[src/rtl/tick_pkg.sv]
`default_nettype none
// ============================================================================
//  Module   : tick_pkg
//  Purpose  : Shared defaults for the tick divider and the level-speed table
//             that the game FSM uses to program game_div per level.
//  Revision : 1.0 - initial release
// ============================================================================
package tick_pkg;

   // Default elaboration values for tick_divider
   localparam int PIX_DIV_DEF      = 4;
   localparam int GAME_W_DEF       = 24;
   localparam int GAME_DIV_RST_DEF = 1562500;
   localparam int CNT_W_DEF        = 8;

   // Level-speed divisors in pix_tick units, slowest level first
   localparam int LEVEL_CNT = 4;
   localparam logic [GAME_W_DEF-1:0] LEVEL_DIV [LEVEL_CNT] = '{
      24'd1562500,
      24'd1250000,
      24'd937500,
      24'd625000
   };

endpackage : tick_pkg
`default_nettype wire

[src/rtl/tick_divider_mod_counter.sv]
`default_nettype none
// ============================================================================
//  Module   : mod_counter
//  Purpose  : Modulo counter 0..modulus-1 with enable and synchronous clear.
//             wrap is combinational and flags the cycle in which the count
//             returns to zero.
//  Revision : 1.0 - initial release
// ============================================================================
module mod_counter
   import tick_pkg::*;
#(
   parameter int W = 8
) (
   input  logic         clk,
   input  logic         rst,
   input  logic         en,
   input  logic         clr,
   input  logic [W-1:0] modulus,
   output logic [W-1:0] cnt,
   output logic         wrap
);

   logic [W-1:0] cnt_q;
   logic [W-1:0] cnt_d;

   // Next count: clear has priority; >= keeps the counter safe if modulus shrinks
   always_comb begin
      cnt_d = cnt_q;
      wrap  = en && !clr && (cnt_q >= (modulus - W'(1)));
      if (clr) begin
         cnt_d = '0;
      end else if (wrap) begin
         cnt_d = '0;
      end else if (en) begin
         cnt_d = cnt_q + W'(1);
      end
   end

   // Count register with synchronous reset
   always_ff @(posedge clk) begin
      if (rst) begin
         cnt_q <= '0;
      end else begin
         cnt_q <= cnt_d;
      end
   end

   assign cnt = cnt_q;

endmodule : mod_counter
`default_nettype wire

[src/rtl/tick_divider.sv]
`default_nettype none
// ============================================================================
//  Module   : tick_divider
//  Purpose  : Single-clock enable generator. pix_tick pulses every PIX_DIV
//             cycles; game_tick pulses every PIX_DIV*div_active cycles with a
//             run-time divisor that is swapped in only at a period boundary
//             or while paused.
//  Options  : TICK_DIVIDER_SQUARE_OUT_EN adds clk_sq, a 50% square wave of
//             period PIX_DIV for the legacy 25 MHz consumer.
//  Revision : 1.0 - initial release
// ============================================================================
module tick_divider
   import tick_pkg::*;
#(
   parameter int PIX_DIV      = PIX_DIV_DEF,
   parameter int GAME_W       = GAME_W_DEF,
   parameter int GAME_DIV_RST = GAME_DIV_RST_DEF,
   parameter int CNT_W        = CNT_W_DEF
) (
   input  logic              clock100,
   input  logic              reset,
   input  logic              run,
   input  logic [GAME_W-1:0] game_div,
   input  logic              div_load,
   output logic              pix_tick,
   output logic              game_tick,
   output logic [CNT_W-1:0]  tick_count,
   output logic [GAME_W-1:0] div_active,
`ifdef TICK_DIVIDER_SQUARE_OUT_EN
   output logic              clk_sq,
`endif
   output logic              div_pending
);

   // PIX_W holds PIX_DIV itself so the modulus is representable
   localparam int                PIX_W   = $clog2(PIX_DIV + 1);
   localparam logic [PIX_W-1:0]  PIX_MOD = PIX_W'(PIX_DIV);
   localparam logic [GAME_W-1:0] DIV_RST = GAME_W'(GAME_DIV_RST);

   logic [PIX_W-1:0]  pix_cnt;
   logic              pix_wrap;
   logic [GAME_W-1:0] game_cnt;
   logic              game_wrap;
   logic              game_en;
   logic              game_clr;
   logic [GAME_W-1:0] load_div;
   logic              apply_div;

   logic              pix_tick_q,    pix_tick_d;
   logic              game_tick_q,   game_tick_d;
   logic [CNT_W-1:0]  tick_count_q,  tick_count_d;
   logic [GAME_W-1:0] div_active_q,  div_active_d;
   logic [GAME_W-1:0] div_pend_val_q, div_pend_val_d;
   logic              div_pending_q, div_pending_d;

   mod_counter #(.W(PIX_W)) u_pix_cnt (
      .clk     (clock100),
      .rst     (reset),
      .en      (1'b1),
      .clr     (1'b0),
      .modulus (PIX_MOD),
      .cnt     (pix_cnt),
      .wrap    (pix_wrap)
   );

   mod_counter #(.W(GAME_W)) u_game_cnt (
      .clk     (clock100),
      .rst     (reset),
      .en      (game_en),
      .clr     (game_clr),
      .modulus (div_active_q),
      .cnt     (game_cnt),
      .wrap    (game_wrap)
   );

   // Divisor bookkeeping: a zero divisor is saturated to 1; a load in a wrap
   // cycle or while paused bypasses the pending register and applies at once
   always_comb begin
      game_en        = pix_tick_q && run;
      load_div       = (game_div == '0) ? GAME_W'(1) : game_div;
      apply_div      = (game_wrap || !run) && (div_load || div_pending_q);
      game_clr       = !run && (div_load || div_pending_q);
      pix_tick_d     = pix_wrap;
      game_tick_d    = game_wrap;
      tick_count_d   = game_wrap ? tick_count_q + CNT_W'(1) : tick_count_q;
      div_pend_val_d = div_load ? load_div : div_pend_val_q;
      div_active_d   = div_active_q;
      div_pending_d  = div_pending_q;
      if (apply_div) begin
         div_active_d  = div_load ? load_div : div_pend_val_q;
         div_pending_d = 1'b0;
      end else if (div_load) begin
         div_pending_d = 1'b1;
      end
   end

   // Output and divisor registers with synchronous reset
   always_ff @(posedge clock100) begin
      if (reset) begin
         pix_tick_q     <= 1'b0;
         game_tick_q    <= 1'b0;
         tick_count_q   <= '0;
         div_active_q   <= DIV_RST;
         div_pend_val_q <= DIV_RST;
         div_pending_q  <= 1'b0;
      end else begin
         pix_tick_q     <= pix_tick_d;
         game_tick_q    <= game_tick_d;
         tick_count_q   <= tick_count_d;
         div_active_q   <= div_active_d;
         div_pend_val_q <= div_pend_val_d;
         div_pending_q  <= div_pending_d;
      end
   end

   assign pix_tick    = pix_tick_q;
   assign game_tick   = game_tick_q;
   assign tick_count  = tick_count_q;
   assign div_active  = div_active_q;
   assign div_pending = div_pending_q;

`ifdef TICK_DIVIDER_SQUARE_OUT_EN
   generate
      if ((PIX_DIV % 2) != 0) begin : g_sq_odd_err
         $error("tick_divider: clk_sq needs an even PIX_DIV");
      end
   endgenerate

   logic clk_sq_q, clk_sq_d;

   // Toggle at mid-period and end-of-period for a 50% duty square wave
   always_comb begin
      clk_sq_d = clk_sq_q;
      if ((pix_cnt == PIX_W'(PIX_DIV / 2 - 1)) || (pix_cnt == PIX_W'(PIX_DIV - 1))) begin
         clk_sq_d = ~clk_sq_q;
      end
   end

   // Square-wave register with synchronous reset
   always_ff @(posedge clock100) begin
      if (reset) begin
         clk_sq_q <= 1'b0;
      end else begin
         clk_sq_q <= clk_sq_d;
      end
   end

   assign clk_sq = clk_sq_q;
`endif

   // Counter values are only observed through the wrap strobes in this build
   logic unused_cnt;
   assign unused_cnt = ^{pix_cnt, game_cnt};

endmodule : tick_divider
`default_nettype wire
[config.mk]
export PLATFORM = ihp-sg13g2
export DESIGN_NAME = tick_divider
export DESIGN_NICKNAME = d
export VERILOG_FILES = /design/src/rtl/tick_pkg.sv /design/src/rtl/tick_divider_mod_counter.sv /design/src/rtl/tick_divider.sv
export SDC_FILE = /design/constraint.sdc
export NUM_CORES = 1
export LEC_CHECK = 0
export BUFFER_PORTS_ARGS = -buffer_cell sg13g2_buf_1
export CAP_MARGIN = 20
export CORE_UTILIZATION = 35
export CTS_BUF_LIST = sg13g2_buf_16
export DETAILED_ROUTE_END_ITERATION = 16
export SLEW_MARGIN = 20
export SYNTH_ARGS = -nofsm -noshare
export SYNTH_HDL_FRONTEND = slang
export SYNTH_HIERARCHICAL = 1
export SYNTH_SLANG_ARGS = --single-unit
[constraint.sdc]
create_clock -name clock100 -period 5.42 [get_ports clock100]
set_input_delay 0.813 -clock clock100 [delete_from_list [all_inputs] [get_ports clock100]]
set_output_delay 0.813 -clock clock100 [all_outputs]
set_load 0.01 [all_outputs]
==> run_results.csv <==
group,metric,value,unit
sta,hold_violations,0,
finish,area_growth,20.9,%
detailed_routing,routedWlPerCell,22.2,µm
sta,fmax,338,MHz
floorplanning,rows,42,
logic_synthesis,postSynthAreaPerCell,15.5,µm²
logic_synthesis,netlist-cell-type-count,37,
cts,htree_num_levels,4,
placed_design,port_buffers,62,
finish,final_common_cell,"buf_1",
placed_design,place_ws,2.46,ns
worst_setup_path,start_kind,"flop",
pwr,vdd_drop_max,2.11,mV
worst_setup_path,path_max_fanout,8,
sta,setup_viol,0,
floorplanning,coreArea,25900,µm²
finish,stdcell_count,808,
global_routing,grt_pass1_vias,4481,
placed_design,dp_hpwl,14300,µm
placed_design,placed_cell_area,10500,µm²
cts,clockBufferDepth,2,
worst_setup_path,worst_setup_path_end_kind,"flop",
finish,drive_gt1_share,3.71,%
floorplanning,die_y,199,µm
pwr,p_leak,952,nW
logic_synthesis,ys_warn_count,5,
finish,final_cell_area,11400,µm²
global_routing,track_usage,6.29,%
status,failed_checks,"max-fanout violations",
placed_design,gp_congestion,0.494,
detailed_routing,wl_metal2,9550,µm
cts,cts_hold_buf,0,
sta,fin_crit_sh,54.6,%
sta,max-slew-margin-rel,82.3,%
detailed_routing,wl,18000,µm
sta,rsz0062_at_grt,"no",
worst_setup_path,worstPathArrival,3.05,ns
sta,layout_min_cycle_time,2.96,ns
sta,fin_ws,2.46,ns
finish,nNetsFinal,828,
finish,fillers,1624,
detailed_routing,ant_nets,0,
cts,cts_made_buffers,17,
cts,cts_num_sinks,86,
detailed_routing,via_per_inst,5.52,
sta,drv_fanout,1,
floorplanning,n_tap_cell,0,
detailed_routing,route.detailed.drc,0,
sta,clock_skew,0.00487,ns
logic_synthesis,syn_area,9400,µm²
cts,cts_resized,0,
logic_synthesis,syn_inst,608,
logic_synthesis,synthFlopType,"dfrbpq_1",
detailed_routing,detail_route.iter0.violations,284,
detailed_routing,wl_metal4,370,µm
cts,cts-root-buf,"buf_16",
pwr,p_total,1.68,mW
global_routing,antenna_found_initial,0,
worst_setup_path,worstSetupPathType,"flop to flop",
finish,antenna_cells,0,
cts,path_clk_slew,0.03,ns
detailed_routing,drtPass1Iterations,4,
sta,setup_tns,0,ns
detailed_routing,vias,4462,
sta,hold_slack,0.323,ns
sta,worst_pin_slew,0.445,ns
cts,cts_tree,"done",
finish,utilization,43.9,%
global_routing,grt_pass1_wl,28600,µm
floorplanning,die_area,39600,µm²
cts,cts_setup_buffers,0,
worst_setup_path,crit_required,5.51,ns
worst_hold_path,hold_class,"flop to flop",
logic_synthesis,ys_seq_elements,86,
pwr,power_density,148,nW/µm²
floorplanning,fp.dieW,199,µm
sta,drv_slew,0,
job,maxCapViolCount,0,
logic_synthesis,yosysSeqAreaShare,44.8,%
detailed_routing,route.metal3.wl,8040,µm
global_routing,grt_max_degree,17,
placed_design,placed_cells_incl_taps,781,
finish,final_cell_mix,"buf_1 (94), tiehi (92), dfrbpq_1 (86), inv_1 (66), nand2_1 (61)",
status,status,"complete, but fails checks",
floorplanning,pin_count,63,
cts,clk_latency,0.22,ns
floorplanning,start_util,36.3,%
global_routing,gr-total-overflow,0,
## where the power goes
part	internal (mW)	switching (mW)
clock	0.457	0.209
combinational	0.0462	0.0728
sequential	0.877	0.0182
## layer usage
layer	track usage (%)	vias to the layer above	part of all wire, %
Metal5	0	-	0
Metal2	15.4	1951	53
Metal1	-	2439	-
Metal3	10.2	72	45
Metal4	0.0559	0	2.1
## sequential cells by signal (all words and copies together) (netlist names)
signal	flops
div_pend_val_q	24
tick_count	8
game_tick	1
u_pix_cnt/cnt	3
pix_tick	1
u_game_cnt/cnt	24
div_active	24
div_pending	1
## synthesized netlist by cell type (all sizes together), types with 15 or more instances
master	n	share of area [%]
a21oi	53	5.2
a221oi	20	3.1
nand2b	30	2.9
nand3	17	1.6
xor2	17	2.6
o21ai	43	4.1
nor4	15	2.2
nand2	63	4.9
inv	56	3.2
mux2	19	3.7
xnor2	24	3.7
nor2	51	4.0
buf	21	2.8
dfrbpq	86	45
## cell families after synthesis
group	synth area share (%)
AND/OR/NAND/NOR	24.6
flip-flops	44.8
AO/OA/AOI/OAI	14.2
buffers and inverters	6.06
XOR/XNOR	6.33
other	0.309
multiplexers	3.67
## critical path, stage by stage, from the launching register on
cell and delay (ns):
dfrbpq_1 0.24, nor4_2 0.23, nand4_1 0.44, nor3_2 0.25, nor2b_1 0.19, xnor2_1 0.08
a221oi_1 0.26, a21oi_1 0.28, nand2b_1 0.18, a21oi_2 0.14, buf_1 0.19, buf_1 0.21
nor2_1 0.08, a21oi_1 0.08
## worst paths after layout
| check | start | end | slack [ns] | depth (start not counted) |
|---|---|---|---|---|
| setup / recovery | div_active[0] | div_active[5] | 2.46 | 13 |
| hold reg to reg | div_pend_val_q[5] | div_pend_val_q[5] | 0.32 | 2 |
| hold / removal | div_pend_val_q[5] | div_pend_val_q[5] | 0.32 | 2 |
| setup reg to reg | div_active[0] | div_active[5] | 2.46 | 13 |
## layout make-up
| cell class | count | area, µm² | area share, % |
|---|---|---|---|
| inverters | 56 | 305 | 2.68 |
| multi-input cells | 441 | 4590 | 40.4 |
| clock buffers | 17 | 771 | 6.78 |
| clock inverters | 10 | 54.4 | 0.479 |
| tie cells | 104 | 755 | 6.64 |
| flip-flops and latches | 86 | 4210 | 37.1 |
| repair buffers | 94 | 682 | 6.00 |
Note: power is estimated with default switching activity, not from simulation.
